[src/rtl/mem_arbiter.sv]
// -----------------------------------------------------------------------------
// mem_arbiter
//   Shares the single mem/sram access port between N_REQ requesters using a
//   round-robin grant with a per-owner burst lock. While another requester is
//   waiting, an owner gets at most MAX_BURST beats per grant (0 = unlimited).
//   The mem_* outputs drive the memory directly from the current owner.
//
// Parameters
//   N_REQ      number of requesters (2..4)
//   MAX_BURST  max beats per grant while another requester waits; 0 = unlimited
//   CNT_W      beat-counter width, must hold MAX_BURST
//
// Ports
//   clk, rst      clock; synchronous active-low reset
//   req_i         per-requester request, held high for the whole burst
//   req_we_i      per-requester write enable
//   req_addr_i    flattened 32-bit addresses (requester k at [32k+31:32k])
//   req_width_i   flattened 4-bit byte widths
//   req_data_i    flattened 32-bit write data
//   gnt_o         registered one-hot grant
//   ack_o         beat completed this cycle (gnt_o & req_i)
//   rdata_o       read data from memory, valid while ack_o is set
//   busy_o        arbiter is in GRANT
//   mem_*_o       memory command outputs; mem_data_i is the memory read data
// -----------------------------------------------------------------------------
module mem_arbiter #(
  parameter int N_REQ     = 2,
  parameter int MAX_BURST = 16,
  parameter int CNT_W     = 5
) (
  input  logic                clk,
  input  logic                rst,
  input  logic [N_REQ-1:0]    req_i,
  input  logic [N_REQ-1:0]    req_we_i,
  input  logic [N_REQ*32-1:0] req_addr_i,
  input  logic [N_REQ*4-1:0]  req_width_i,
  input  logic [N_REQ*32-1:0] req_data_i,
  output logic [N_REQ-1:0]    gnt_o,
  output logic [N_REQ-1:0]    ack_o,
  output logic [31:0]         rdata_o,
  output logic                busy_o,
  output logic                mem_ce_o,
  output logic                mem_we_o,
  output logic [31:0]         mem_addr_o,
  output logic [3:0]          mem_width_o,
  output logic [31:0]         mem_data_o,
  input  logic [31:0]         mem_data_i
);

  localparam int IDX_W = (N_REQ > 1) ? $clog2(N_REQ) : 1;
  // Counter stops here; with an unlimited burst it simply parks at all-ones.
  localparam logic [CNT_W-1:0] SAT  = (MAX_BURST == 0) ? {CNT_W{1'b1}} : CNT_W'(MAX_BURST);
  localparam logic [CNT_W-1:0] LAST = CNT_W'(MAX_BURST - 1);

  typedef enum logic {IDLE, GRANT} state_t;

  state_t           state;
  logic [IDX_W-1:0] owner;
  logic [IDX_W-1:0] ptr;
  logic [CNT_W-1:0] beat_cnt;

  logic             beat;
  logic             other_pend;
  logic             limit_hit;
  logic [IDX_W-1:0] owner_next;
  logic [IDX_W-1:0] pick_idle;
  logic [IDX_W-1:0] pick_other;
  logic [N_REQ-1:0] others;

  function automatic logic [N_REQ-1:0] onehot(input logic [IDX_W-1:0] idx);
    return N_REQ'(1) << idx;
  endfunction

  // First set bit of mask scanning start, start+1, ... wrapping at N_REQ.
  function automatic logic [IDX_W-1:0] rr_pick(input logic [N_REQ-1:0] mask,
                                               input logic [IDX_W-1:0] start);
    logic [IDX_W-1:0] pick;
    logic [IDX_W-1:0] idx;
    logic             found;
    pick  = '0;
    found = 1'b0;
    for (int i = 0; i < N_REQ; i++) begin
      idx = IDX_W'((int'(start) + i) % N_REQ);
      if (!found && mask[idx]) begin
        pick  = idx;
        found = 1'b1;
      end
    end
    return pick;
  endfunction

  assign ack_o  = gnt_o & req_i;
  assign beat   = |ack_o;
  assign busy_o = (state == GRANT);

  // Scanning from owner+1 with the owner masked out serves both release cases:
  // a dropped request is already clear, and a limit release must skip the owner.
  always_comb begin
    others     = req_i & ~onehot(owner);
    other_pend = |others;
    owner_next = (owner == IDX_W'(N_REQ - 1)) ? '0 : owner + 1'b1;
    pick_idle  = rr_pick(req_i, ptr);
    pick_other = rr_pick(others, owner_next);
    limit_hit  = (MAX_BURST != 0) && beat && (beat_cnt >= LAST);
  end

  // Arbitration FSM: grant, burst counting and release/hand-over.
  always_ff @(posedge clk) begin
    if (!rst) begin
      state    <= IDLE;
      gnt_o    <= '0;
      owner    <= '0;
      ptr      <= '0;
      beat_cnt <= '0;
    end else begin
      case (state)
        IDLE: begin
          if (|req_i) begin
            state    <= GRANT;
            owner    <= pick_idle;
            gnt_o    <= onehot(pick_idle);
            beat_cnt <= '0;
          end
        end
        GRANT: begin
          if (!beat) begin
            ptr      <= owner_next;
            beat_cnt <= '0;
            if (other_pend) begin
              owner <= pick_other;
              gnt_o <= onehot(pick_other);
            end else begin
              state <= IDLE;
              gnt_o <= '0;
            end
          end else if (limit_hit && other_pend) begin
            // Limit reached with someone waiting: this beat completes, then hand over.
            ptr      <= owner_next;
            owner    <= pick_other;
            gnt_o    <= onehot(pick_other);
            beat_cnt <= '0;
          end else if (beat_cnt != SAT) begin
            beat_cnt <= beat_cnt + 1'b1;
          end
        end
        default: begin
          state <= IDLE;
          gnt_o <= '0;
        end
      endcase
    end
  end

  // Memory command mux: only an acked owner reaches the memory port.
  always_comb begin
    mem_ce_o    = 1'b0;
    mem_we_o    = 1'b0;
    mem_addr_o  = '0;
    mem_width_o = '0;
    mem_data_o  = '0;
    for (int k = 0; k < N_REQ; k++) begin
      if (ack_o[k]) begin
        mem_ce_o    = 1'b1;
        mem_we_o    = req_we_i[k];
        mem_addr_o  = req_addr_i[32*k +: 32];
        mem_width_o = req_width_i[4*k +: 4];
        mem_data_o  = req_data_i[32*k +: 32];
      end
    end
  end

  assign rdata_o = beat ? mem_data_i : '0;

endmodule

[config.mk]
export PLATFORM = asap7
export DESIGN_NAME = mem_arbiter
export DESIGN_NICKNAME = d
export VERILOG_FILES = /design/src/rtl/mem_arbiter.sv
export SDC_FILE = /design/constraint.sdc
export NUM_CORES = 1
export LEC_CHECK = 0
export ABC_CLOCK_PERIOD_IN_PS = 290
export BUFFER_PORTS_ARGS = -buffer_cell BUFx2_ASAP7_75t_R
export CAP_MARGIN = 20
export CORE_ASPECT_RATIO = 1.5
export CORE_UTILIZATION = 32
export CORNER = TC
export CTS_CLUSTER_DIAMETER = 10
export DETAILED_ROUTE_END_ITERATION = 10
export PLACE_DENSITY = 0.88
export SLEW_MARGIN = 15
export SYNTH_ARGS = -nofsm -noshare
export SYNTH_HDL_FRONTEND = slang
export SYNTH_SLANG_ARGS = --single-unit
[constraint.sdc]
# times in ps, capacitances in fF
create_clock -name clk -period 290 [get_ports clk]
set_input_delay 43.5 -clock clk [delete_from_list [all_inputs] [get_ports clk]]
set_output_delay 43.5 -clock clk [all_outputs]
set_load 3 [all_outputs]
==> Yosys cells after proc, flatten, opt, wreduce, memory -nomap -nowiden <==
Index checks and enable logic that the tools add are counted.
{ "classes": {"n_reduce_logical": 13, "addsub": 4, "n_div": 0, "n_shift": 3, "n_eq_ne": 6, "muxes": 47, "mul": 0, "bitwise_logic": 4, "magnitude_cmp": 5} }
{ "op_table": {"columns": ["op", "count"], "rows": [
  ["32-bit two-way mux", 5],
  ["1-bit two-way mux", 28],
  ["5-bit two-way mux", 4],
  ["5-bit case mux with 2 select lines", 1],
  ["1-bit by 2-bit less-than comparator with 1-bit output (second input constant)", 4],
  ["2-bit two-way mux", 4],
  ["4-bit two-way mux", 2],
  ["2-bit AND reduction", 3],
  ["2-bit OR reduction", 3],
  ["1-bit by 1-bit << shifter with 2-bit output (first input constant)", 3],
  ["5-bit by 1-bit adder with 5-bit output (second input constant)", 1],
  ["5-bit by 4-bit >= comparator with 1-bit output (second input constant)", 1],
  ["5-bit != test (second input constant)", 1],
  ["2-bit bitwise AND", 2],
  ["1-bit logical AND", 4],
  ["4-bit by 2-bit != test with 1-bit output (second input constant)", 1],
  ["1-bit case mux with 2 select lines", 2],
  ["2-bit case mux with 2 select lines", 1],
  ["1-bit adder (second input constant)", 3],
  ["3-bit by 1-bit != test with 1-bit output (second input constant)", 1],
  ["3-bit by 2-bit != test with 1-bit output (second input constant)", 1],
  ["3-bit AND reduction", 1],
  ["1-bit zero test", 2],
  ["2-bit by 1-bit != test with 1-bit output (second input constant)", 1],
  ["other kinds (3)", 3]
]} }
{ "word_totals": {"rom_bits": 0, "input_bits": 174, "word_cells": 87, "out_inout_bits": 107, "regBits": 10, "ramBits": 0, "mem_count": 0, "latchBits": 0} }

==> Depth between registers and ports, before layout <==
Gate-level depths: netlist of the first run.
{ "depth": {"ltp_word": 13, "mapped_depth": 6, "depth_no_buf": 5} }

==> Least setup slack after synthesis of the first run <==
OpenSTA, ideal clock, no wires.
{ "synth_path": {"path_kind": "reg-to-output", "from": "register gnt_o[0]", "to": "output port mem_addr_o[21]", "n_path_buf": 2, "arrival_ps": 225.7, "required_time_ps": 246.5, "stages_incl_launch_ff": 7, "path_slack_ps": 20.8, "path_cell_list": "DFFHQNx1 > INVx3 > AND2x2 > OA21x2 > BUFx6f > BUFx2 > AO32x1"} }
{ "synth_via": {"elab_chain_len": 3} }
{ "synth_rtl": {"columns": ["element", "line_no", "source"], "rows": [
  ["from (decl)", "38", "output logic [N_REQ-1:0] gnt_o,"],
  ["from (signal assigned)", "121", "gnt_o <= onehot(pick_idle);"],
  ["from (signal assigned)", "131", "gnt_o <= onehot(pick_other);"],
  ["from (signal assigned)", "140", "gnt_o <= onehot(pick_other);"],
  ["2-bit bitwise AND", "92", "assign ack_o = gnt_o & req_i;"],
  ["via ack_o[0]", "39", "output logic [N_REQ-1:0] ack_o,"],
  ["32-bit two-way mux (2 in a row)", "162", "if (ack_o[k]) begin"],
  ["to (decl)", "44", "output logic [31:0] mem_addr_o,"]
]} }
The timed path passes the listed nets, and every way through them passes these cells.

==> Final worst setup path of the first run <==
{ "layout_path": {"from": "register gnt_o[0]", "to": "output port mem_data_o[19]"} }
{ "layout_via": {"elab_chain_len": 3} }
{ "layout_rtl": {"columns": ["element", "line_no", "source"], "rows": [
  ["2-bit bitwise AND", "92", null],
  ["32-bit two-way mux (2 in a row)", "162", null],
  ["to (decl)", "46", "output logic [31:0] mem_data_o,"]
]} }
No other way between the ends.

==> results of run 1 <==
-- how the worst min path moves through the flow --
stage / startpoint / to / slack (ps) / cells past startpoint
after floorplan: rst / beat_cnt[4]$_SDFFE_PN0P_ / 64 / 2
after global placement: ptr$_SDFFE_PN0P_ / ptr$_SDFFE_PN0P_ / 70 / 2
after detailed placement: ptr$_SDFFE_PN0P_ / ptr$_SDFFE_PN0P_ / 71 / 2
after CTS: rst / busy_o$_SDFF_PN0_ / 40 / 2
after global routing: rst / busy_o$_SDFF_PN0_ / 41 / 2
final: rst / busy_o$_SDFF_PN0_ / 41 / 2
-- power by group through the flow --
stage	registers [W]	clock network (W)	logic [W]
finish	0.0000489	0.0000241	0.000241
detailed placement	0.0000506	0	0.000213
global route	0.0000491	0.0000255	0.000249
global placement	0.0000505	0	0.000211
CTS	0.0000490	0.0000238	0.000239
floorplan	0.0000495	0	0.000131
-- critical path: cells and delay by family, from the launching register on --
kind	cells	cell delay, ps
buffers and inverters	4	82
DFF	1	63
AOI/OAI and AO/OA	2	52
and+or+nand+nor	1	21
-- per-stage QoR --
step                      TNS (ps)  instances
final                       -684.7        561
after global routing         -1150        561
after CTS                   -515.1        561
after detailed placement         0        545
after global placement           0        545
after floorplan                  0        214
-- state kept, by name, indices dropped and copies added (netlist names) --
register and count:
ptr 1, busy_o 1, owner 1, gnt_o 2, beat_cnt 5
-- cell type report --
type	count	share of cell area
clock buffers	3	0.004589
inverters	11	0.01132
multi-input cells	162	0.3689
flip-flops and latches	10	0.06118
well taps	76	0.04650
repair buffers	299	0.5075
-- logic make-up (layout without fill, tap and decap cells) --
family,after synthesis,count (layout),synth area share
flip-flops,10,10,0.1241
buffers and inverters,42,313,0.1303
AND/OR/NAND/NOR,63,63,0.2432
AO/OA/AOI/OAI,99,99,0.5025
-- routing by layer --
layer  routed length (um)  GRT usage
M2                    353     0.2524
M3                    551     0.2485
M4                    298     0.1013
M5                    170    0.08327
M6                      0          0
M7                      0          0
-- layout by cell type (no fill, tap or decap), types with 2 or more instances in the layout --
cell,Yosys,layout
AND3x1,7,7
AND4x1,2,2
DFFHQNx1,10,10
AO32x1,72,72
OR4x1,2,2
INVx2,1,2
OA211x2,4,4
AO21x1,5,5
BUFx2,26,214
OR3x1,2,2
AND4x2,2,2
NAND2x1,2,2
AO221x1,4,4
BUFx3,1,75
BUFx6f,3,10
NOR2x1,3,3
OAI21x1,3,3
AOI21x1,3,3
OA21x2,3,3
BUFx12f,0,3
AND2x2,41,40
INVx1,9,8
-- what timing repair did --
item / 4_1_cts / 5_1_grt
endpoints found under the setup margin: 92 / 69
gates cloned: 7 / 0
hold buffers: 0 / 0
gates resized for setup: 84 / 4
setup buffers: 6 / 0
==> results.tsv, run 1 <==
stage	metric	value	unit
power_and_ir_drop	switching_share	0.4246	
worst_setup_path	worst_setup_sp	gnt_o[0]$_SDFFE_PN0P_	
timing	final_hold_viol_count	0	
timing	drv_slew	0	
logic_synthesis	yosys-top-cells-area	AO32x1 36%, AND2x2 15%, DFFHQNx1 12%, BUFx2 8.1%, AND3x1 2.6%	
worst_setup_path	worstPathMaxFanout	8	
final_layout	finish.net_count	661	
power_and_ir_drop	p_sw	0.0001333	W
clock_tree	clock_tree.buffer_depth	2	
die	fp.coreArea	71.47	um^2
global_routing	grt_pass1_vias	3706	
logic_synthesis	netlist.top_cell.by_area	AO32x1	
power_and_ir_drop	power.internal	0.0001806	W
routing	final_antenna_net_count	0	
die	floorplan.die.width	8.997	um
final_layout	regArea	2.916	um^2
routing	post_detailed_route_drc_marker_count	0	
logic_synthesis	postSynthAreaPerCell	0.1098	um^2
timing	tightestPinTransition	91.64	ps
worst_setup_path	critical_path.endpoint_type	output port	
timing	finalCritPeriodShare	1.048	
routing	drt_iter0_markers	129	
power_and_ir_drop	power.clock.fraction	0.077	
routing	vias_per_cell	7.064	
die	num_ports	281	
clock_tree	tritoncts	done	
final_layout	n_antenna_cell	0	
clock_tree	clock_sink_count	10	
routing	detail_route.wirelength	1373	um
worst_setup_path	critical_path_slowest_stage_cell	DFFHQNx1	
logic_synthesis	post_synthesis_net_count	388	
worst_setup_path	r2r_slack	40	ps
die	core.rowCount	38	
power_and_ir_drop	static-leakage-power	51.89	nW
timing	final.setup_skew	2.789	ps
final_layout	post-route-util	0.6669	
placement	gp_congestion	0.6374	
logic_synthesis	synthesis.instances	214	
placement	hpwl	1100	um
worst_setup_path	critPathMaxStageDelay	63	ps
power_and_ir_drop	irDropWorstVdd	1.455	mV
logic_synthesis	postSynthRegisterBits	10	
worst_setup_path	launching_element_type_of_the_critical_path	flop	
outcome	failed_checks	negative setup slack	
timing	final_critical_path_setup_slack	-13.87	ps
logic_synthesis	synth_commonest_cells	72 x AO32x1, 41 x AND2x2, 26 x BUFx2, 10 x DFFHQNx1, 9 x INVx1	
logic_synthesis	ys_seq_area_frac	0.1241	
logic_synthesis	synth_top_area_share	0.3573	
power_and_ir_drop	seq_power_share	0.156	
placement	placed_instance_area	44.43	um^2
worst_setup_path	critPathCapture	mem_data_o[19]	
final_layout	multiInputGateArea	17.58	um^2
min_path	min_delay_path_class	in -> reg	
routing	num_vias	3963	
logic_synthesis	yosysWarnings	1	
routing	detail_route.wl_per_cell	2.447	um
placement	io_buffer_count	280	
logic_synthesis	synth.most_common_cell	AO32x1	
logic_synthesis	synth_async_sr_flop_share	0	
worst_setup_path	timing.rr.end	beat_cnt[4]$_SDFFE_PN0P_	
global_routing	wire_length_of_the_first_global_routing_pass	1942	um
global_routing	pin_count_of_the_biggest_net_entering_global_routing	73	
worst_setup_path	worst_ep_arrival_time	260	ps
die	die_area	112.4	um^2
timing	fin_worst_hold_slack	40.57	ps
timing	finalSetupViolCount	66	
routing	detailedRoute.firstPassIterationCount	4	
worst_setup_path	critPathRequiredTime	247	ps
worst_setup_path	regToRegStartpoint	gnt_o[1]$_SDFFE_PN0P_	
worst_setup_path	ff2ff_path_depth	6	
timing	setup_repair_after_global_routing_missed_its_margin	true	
clock_tree	cts_made_buffers	3	
worst_setup_path	path_class	reg -> out	
clock_tree	clock_tree.htree_level_count	1	
power_and_ir_drop	fraction_of_power_consumed_by_combinational_cells	0.767	
worst_setup_path	critical-path-top-cell-by-count	BUFx6f	
final_layout	final_area	47.66	um^2
timing	achievable_freq	3.291	GHz
global_routing	track_usage	0.1376	
power_and_ir_drop	powerDensity	6589	mW/mm^2
worst_setup_path	critical_path.cell_chain	INVx3, AND2x4, OA21x2, BUFx6f, BUFx6f, AO32x1, BUFx3	
clock_tree	clk_pin_slew	18	ps
logic_synthesis	post_synth_num_cell_types	30	
outcome	status	finished with violations	
logic_synthesis	main_flop_type_after_synthesis	DFFHQNx1	
die	die_height	12.50	um
logic_synthesis	mappedNetlistArea	23.50	um^2
run	maxCapViolCount	0	
die	initial_core_util	0.3288	
final_layout	drive_gt1_frac	0.7402	
timing	timing.slew.headroom	0.7136	
placement	dp_slack	24.56	ps
clock_tree	clock-root-buffer	BUFx2	
final_layout	syn_to_final_growth	102.8	%
final_layout	fillerInstances	392	
global_routing	grt_total_ovfl	0	
power_and_ir_drop	fin_total_pwr	0.0003140	W
clock_tree	worst_skew_pair.late_latency	40	ps
timing	finalCriticalPeriod	303.9	ps
Power figures use the tool's default switching activity.
==> run 2, diff against run 1 <==
--- a/config.mk
+++ b/config.mk
@@ -5,15 +5,15 @@
 export SDC_FILE = /design/constraint.sdc
 export NUM_CORES = 1
 export LEC_CHECK = 0
-export ABC_CLOCK_PERIOD_IN_PS = 290
+export ABC_CLOCK_PERIOD_IN_PS = 360
 export BUFFER_PORTS_ARGS = -buffer_cell BUFx2_ASAP7_75t_R
 export CAP_MARGIN = 20
 export CORE_ASPECT_RATIO = 1.5
-export CORE_UTILIZATION = 32
+export CORE_UTILIZATION = 35
 export CORNER = TC
 export CTS_CLUSTER_DIAMETER = 10
 export DETAILED_ROUTE_END_ITERATION = 10
-export PLACE_DENSITY = 0.88
+export PLACE_DENSITY = 0.95
 export SLEW_MARGIN = 15
 export SYNTH_ARGS = -nofsm -noshare
 export SYNTH_HDL_FRONTEND = slang
==> constraint.sdc (replaced) <==
# times in ps, capacitances in fF
create_clock -name clk -period 360 [get_ports clk]
set_input_delay 54 -clock clk [delete_from_list [all_inputs] [get_ports clk]]
set_output_delay 54 -clock clk [all_outputs]
set_load 3 [all_outputs]
==> results.tsv, run 2 (synthesis gave the netlist of run 1 again) <==
stage	metric	value	unit
worst_setup_path	critPathMaxStageDelay	62	ps
routing	detailedRoute.firstPassIterationCount	4	
placement	hpwl	1088	um
worst_setup_path	r2r_slack	70	ps
min_path	min_delay_path_class	in -> reg	
die	floorplan.die.width	8.690	um
clock_tree	clk_pin_slew	21	ps
placement	placed_instance_area	43.99	um^2
worst_setup_path	critical-path-top-delay-family	buffers and inverters	
final_layout	n_antenna_cell	0	
routing	final_antenna_net_count	0	
worst_setup_path	timing.rr.end	beat_cnt[3]$_SDFFE_PN0P_	
die	die_height	12.04	um
worst_setup_path	critical_path.endpoint_type	output port	
die	num_ports	281	
worst_setup_path	regToRegStartpoint	gnt_o[0]$_SDFFE_PN0P_	
worst_setup_path	critical_path_slowest_stage_cell	BUFx3	
final_layout	fillerInstances	344	
worst_setup_path	launching_element_type_of_the_critical_path	flop	
min_path	min_delay_worst_endpoint	busy_o$_SDFF_PN0_	
worst_setup_path	path_class	reg -> out	
clock_tree	worst_skew_pair.late_latency	41	ps
timing	finalSetupViolCount	0	
final_layout	top_register	beat_cnt	
run	maxCapViolCount	0	
timing	setup_total_negative_slack	0	ps
clock_tree	tritoncts	done	
worst_setup_path	worst_ep_arrival_time	289	ps
clock_tree	postCtsResizedCells	0	
final_layout	reg.largest.list	beat_cnt: 5 flops, gnt_o: 2 flops	
global_routing	grt_total_ovfl	0	
final_layout	syn_to_final_growth	88.59	%
die	die_area	104.6	um^2
placement	io_buffer_count	280	
power_and_ir_drop	static-leakage-power	43.18	nW
timing	drv_slew	0	
global_routing	track_usage	0.1381	
clock_tree	clock_tree.buffer_depth	2	
power_and_ir_drop	powerDensity	5313	mW/mm^2
global_routing	wire_length_of_the_first_global_routing_pass	1865	um
final_layout	final_area	44.32	um^2
min_path	hold_start	rst	
routing	post_detailed_route_drc_marker_count	0	
timing	finalCritPeriodShare	0.9517	
timing	setup_repair_after_global_routing_missed_its_margin	false	
final_layout	layout.cells.most_common	BUFx2	
die	fp.coreArea	64.56	um^2
final_layout	regArea	2.916	um^2
routing	detail_route.wirelength	1275	um
worst_setup_path	critPathBufInv	3	
timing	finalCriticalPeriod	342.6	ps
power_and_ir_drop	irDropWorstVdd	1.210	mV
outcome	status	complete, no violations	
final_layout	finish.net_count	647	
timing	achievable_freq	2.919	GHz
timing	tightestPinTransition	184.2	ps
min_path	min_path_cells	2	
routing	drt_iter0_markers	127	
placement	gp_congestion	0.6069	
timing	final.setup_skew	2.903	ps
final_layout	drive_gt1_frac	0.7331	
worst_setup_path	worst_setup_sp	gnt_o[1]$_SDFFE_PN0P_	
die	initial_core_util	0.3640	
global_routing	grt_pass1_vias	3478	
timing	final_hold_viol_count	0	
final_layout	largest_register_ff_count	5	
routing	num_vias	3887	
clock_tree	clock_tree.htree_level_count	1	
worst_setup_path	critPathRequiredTime	306	ps
clock_tree	cts-hold-fix-buffers	0	
routing	vias_per_cell	7.145	
clock_tree	clock-root-buffer	BUFx2	
clock_tree	cts_made_buffers	3	
routing	detail_route.wl_per_cell	2.344	um
global_routing	pin_count_of_the_biggest_net_entering_global_routing	75	
clock_tree	cts_post_setup_buffers_inserted	0	
worst_setup_path	ff2ff_path_depth	5	
worst_setup_path	worstPathMaxFanout	72	
die	core.rowCount	36	
clock_tree	clock_sink_count	10	
final_layout	multiInputGateArea	17.53	um^2
worst_setup_path	critical_path.cell_chain	INVx2, BUFx3, AO32x1, BUFx2	
timing	timing.slew.headroom	0.4245	
worst_setup_path	worstSetupPathDepth	4	
final_layout	final_cell_mix	283 x BUFx2, 72 x AO32x1, 41 x AND2x2	
[run 2: cell count changes in the layout (fill, tap and decap cells not counted), sizes merged]
cell,change
BUF,-13
[run 2: area by class of cell]
| cell class | instances | area share |
|---|---|---|
| timing repair buffer | 285 | 0.4717 |
| multi-input combinational | 162 | 0.3954 |
| sequential | 10 | 0.06579 |
| tap | 72 | 0.04737 |
| inverter | 11 | 0.01217 |
| clock buffer | 4 | 0.007566 |
[run 2: report_power, final]
| part | internal, W | switching [W] |
|---|---|---|
| Clock | 0.0000136 | 0.0000119 |
| Sequential | 0.0000364 | 0.00000318 |
| Combinational | 0.0000818 | 0.0000885 |
[run 2: worst max path at each step]
stage	endpoint	slack, ps
finish	mem_data_o[21]	17
global placement	beat_cnt[4]$_SDFFE_PN0P_	66
global route	mem_width_o[2]	14
CTS	mem_width_o[2]	25
detailed placement	beat_cnt[1]$_SDFFE_PN0P_	58
floorplan	mem_addr_o[21]	80
[run 2: worst reg2reg max path, delay by kind of cell (launching register included)]
kind	cells	stage delay, ps
AO/OA/AOI/OAI	4	196
buffers and inverters	1	17
flip-flops	1	67
[run 2: through the flow]
step	hold WS [ps]	cells	util	setup WS (ps)	total power (W)
after global routing	47.85	544	0.6865	13.83	0.0002423
after global placement	70.79	540	0.6813	65.90	0.0002081
after detailed placement	71.28	540	0.6813	58.28	0.0002104
after floorplan	66.78	214	-	80.31	0.0001450
final	47.11	544	0.6865	17.39	0.0002355
after CTS	46.64	544	0.6865	25.15	0.0002349
[run 2: routing by layer]
metal	global-route usage	vias up	routed length, um
M7	0	-	0
M6	0	0	0
M5	0.08082	0	138
M4	0.07146	168	234
M3	0.2602	513	553
M2	0.2690	1806	348
M1	-	1400	-
==> run 3, diff against run 2 <==
--- a/config.mk
+++ b/config.mk
@@ -8,12 +8,14 @@
 export ABC_CLOCK_PERIOD_IN_PS = 360
 export BUFFER_PORTS_ARGS = -buffer_cell BUFx2_ASAP7_75t_R
 export CAP_MARGIN = 20
+export CELL_PAD_IN_SITES_DETAIL_PLACEMENT = 1
+export CELL_PAD_IN_SITES_GLOBAL_PLACEMENT = 1
 export CORE_ASPECT_RATIO = 1.5
-export CORE_UTILIZATION = 35
+export CORE_UTILIZATION = 21
 export CORNER = TC
 export CTS_CLUSTER_DIAMETER = 10
 export DETAILED_ROUTE_END_ITERATION = 10
-export PLACE_DENSITY = 0.95
+export PLACE_DENSITY = 0.93
 export SLEW_MARGIN = 15
 export SYNTH_ARGS = -nofsm -noshare
 export SYNTH_HDL_FRONTEND = slang
==> constraint.sdc (replaced) <==
# times in ps, capacitances in fF
create_clock -name clk -period 360 [get_ports clk]
set_input_delay 18 -clock clk [delete_from_list [all_inputs] [get_ports clk]]
set_output_delay 18 -clock clk [all_outputs]
set_load 3 [all_outputs]
==> results.tsv, run 3 (synthesis gave the netlist of run 1 again) <==
stage	metric	value	unit
worst_setup_path	launching_element_type_of_the_critical_path	flop	
routing	m4RoutedLength	225	um
power_and_ir_drop	switching_share	0.4360	
final_layout	top_register	beat_cnt	
worst_setup_path	critical_path.endpoint_type	output port	
power_and_ir_drop	p_sw	0.0001036	W
routing	final_antenna_net_count	0	
min_path	hold_start	rst	
timing	final.setup_skew	1.420	ps
final_layout	syn_to_final_growth	91.56	%
final_layout	drive_gt1_frac	0.7331	
clock_tree	clock_sink_count	10	
global_routing	wire_length_of_the_first_global_routing_pass	2080	um
global_routing	pin_count_of_the_biggest_net_entering_global_routing	73	
die	initial_core_util	0.2157	
worst_setup_path	critPathRequiredTime	342	ps
worst_setup_path	critical_path_slowest_stage_cell	DFFHQNx1	
worst_setup_path	critical_path.cell_chain	INVx3, AND2x2, OA21x2, BUFx3, AO32x1, BUFx2	
final_layout	final_area	45.02	um^2
final_layout	fillerInstances	836	
timing	setup_repair_after_global_routing_missed_its_margin	false	
die	die_height	14.96	um
worst_setup_path	worstPathMaxFanout	23	
worst_setup_path	r2r_slack	110	ps
global_routing	grt_pass1_vias	3886	
clock_tree	clock-root-buffer	BUFx4	
placement	placed_instance_area	44.72	um^2
timing	timing.slew.headroom	0.3844	
placement	hpwl	1227	um
min_path	min_delay_path_class	in -> reg	
worst_setup_path	worst_ep_arrival_time	301	ps
power_and_ir_drop	irDropWorstVdd	1.144	mV
timing	finalSetupViolCount	0	
worst_setup_path	regToRegStartpoint	owner$_SDFFE_PN0P_	
clock_tree	clock_tree.htree_level_count	1	
routing	dr_wl_m3	624	um
clock_tree	cts_made_buffers	3	
power_and_ir_drop	fraction_of_power_consumed_by_combinational_cells	0.723	
worst_setup_path	critPathMaxStageDelay	65	ps
routing	drt_iter0_markers	83	
min_path	min_delay_worst_endpoint	busy_o$_SDFF_PN0_	
clock_tree	cts-hold-fix-buffers	0	
clock_tree	postCtsResizedCells	0	
routing	post_detailed_route_drc_marker_count	0	
timing	final_hold_viol_count	0	
final_layout	n_antenna_cell	0	
power_and_ir_drop	powerDensity	5277	mW/mm^2
global_routing	track_usage	0.1020	
routing	detailedRoute.firstPassIterationCount	4	
run	maxCapViolCount	0	
routing	num_vias	3815	
placement	io_buffer_count	280	
final_layout	finish.net_count	648	
final_layout	reg.largest.list	beat_cnt: 5 flops, gnt_o: 2 flops	
clock_tree	worst_skew_pair.late_latency	47	ps
clock_tree	clock_tree.buffer_depth	2	
final_layout	final_cell_mix	280 x BUFx2, 72 x AO32x1, 41 x AND2x2	
die	floorplan.die.width	10.64	um
outcome	status	complete, no violations	
global_routing	grt_total_ovfl	0	
final_layout	largest_register_ff_count	5	
die	core.rowCount	47	
final_layout	layout.cells.most_common	BUFx2	
timing	tightestPinTransition	197.0	ps
clock_tree	clk_pin_slew	15	ps
worst_setup_path	path_class	reg -> out	
timing	drv_slew	0	
routing	detail_route.wirelength	1425	um
routing	vias_per_cell	6.740	
routing	route.layer.m2.wl	393	um
die	die_area	159.1	um^2
worst_setup_path	ff2ff_path_depth	5	
worst_setup_path	timing.rr.end	beat_cnt[1]$_SDFFE_PN0P_	
clock_tree	cts_post_setup_buffers_inserted	0	
die	fp.coreArea	109.0	um^2
min_path	min_path_cells	2	
power_and_ir_drop	seq_power_share	0.166	
power_and_ir_drop	power.internal	0.0001339	W
timing	finalCriticalPeriod	318.6	ps
routing	detail_route.wl_per_cell	2.518	um
power_and_ir_drop	static-leakage-power	43.39	nW
timing	finalCritPeriodShare	0.8851	
clock_tree	tritoncts	done	
placement	gp_congestion	0.6187	
timing	achievable_freq	3.138	GHz
timing	setup_total_negative_slack	0	ps
die	num_ports	281	
power_and_ir_drop	power.clock.fraction	0.110	
run 3: cell types whose count changed in the layout (fill, tap and decap cells not counted):
cell    previous run  this run
BUFx2            283       280
BUFx3              4         5
BUFx4              0         3
BUFx4f             1         0
run 3: critical path: cells and delay by family, from the launching register on:
family	cells	cell delay [ps]
AND/OR/NAND/NOR	1	23
buffers and inverters	3	84
AO/OA/AOI/OAI	2	75
flip-flops	1	65
run 3: final cells by class:
type | count | area (um^2) | share of cell area
flip-flops and latches | 10 | 2.916 | 0.06477
multi-input cells | 162 | 17.53 | 0.3892
well taps | 94 | 2.741 | 0.06088
inverters | 11 | 0.5395 | 0.01198
repair buffers | 286 | 21.00 | 0.4663
clock buffers | 3 | 0.3062 | 0.006801
run 3: how the worst max path moves through the flow:
stage / slack (ps) / cells after the start / end / startpoint
2_1_floorplan: 116 / 6 / mem_addr_o[21] / gnt_o[0]$_SDFFE_PN0P_
3_3_place_gp: 104 / 6 / mem_data_o[29] / gnt_o[0]$_SDFFE_PN0P_
3_5_place_dp: 98 / 6 / mem_data_o[1] / gnt_o[0]$_SDFFE_PN0P_
4_1_cts: 45 / 6 / mem_data_o[1] / gnt_o[0]$_SDFFE_PN0P_
5_1_grt: 32 / 6 / mem_data_o[1] / gnt_o[0]$_SDFFE_PN0P_
6_report: 41 / 6 / mem_data_o[1] / gnt_o[0]$_SDFFE_PN0P_
run 3: power by group through the flow:
stage	Combinational, W	Clock (W)	Sequential (W)
after global placement	0.000169	0	0.0000405
after CTS	0.000172	0.0000263	0.0000395
after global routing	0.000178	0.0000275	0.0000397
after detailed placement	0.000172	0	0.0000406
after floorplan	0.000105	0	0.0000399
final	0.000172	0.0000262	0.0000395
run 3: routing by layer:
metal	track usage	up-vias
M5	0.06891	2
M4	0.05197	181
M3	0.1974	407
M1	-	1401
M7	0	-
M6	0	2
M2	0.1836	1822
run 3: stage by stage:
stage                     power [W]  hold WS [ps]  setup WS (ps)  utilization  instances
after floorplan           0.0001450         38.93          116.3            -        214
after global placement    0.0002096         57.75          104.1       0.4104        563
after detailed placement  0.0002124         58.85          98.29       0.4104        563
after CTS                 0.0002384         7.386          45.13       0.4132        566
after global routing      0.0002457         9.250          32.15       0.4132        566
final                     0.0002376         8.199          41.36       0.4132        566
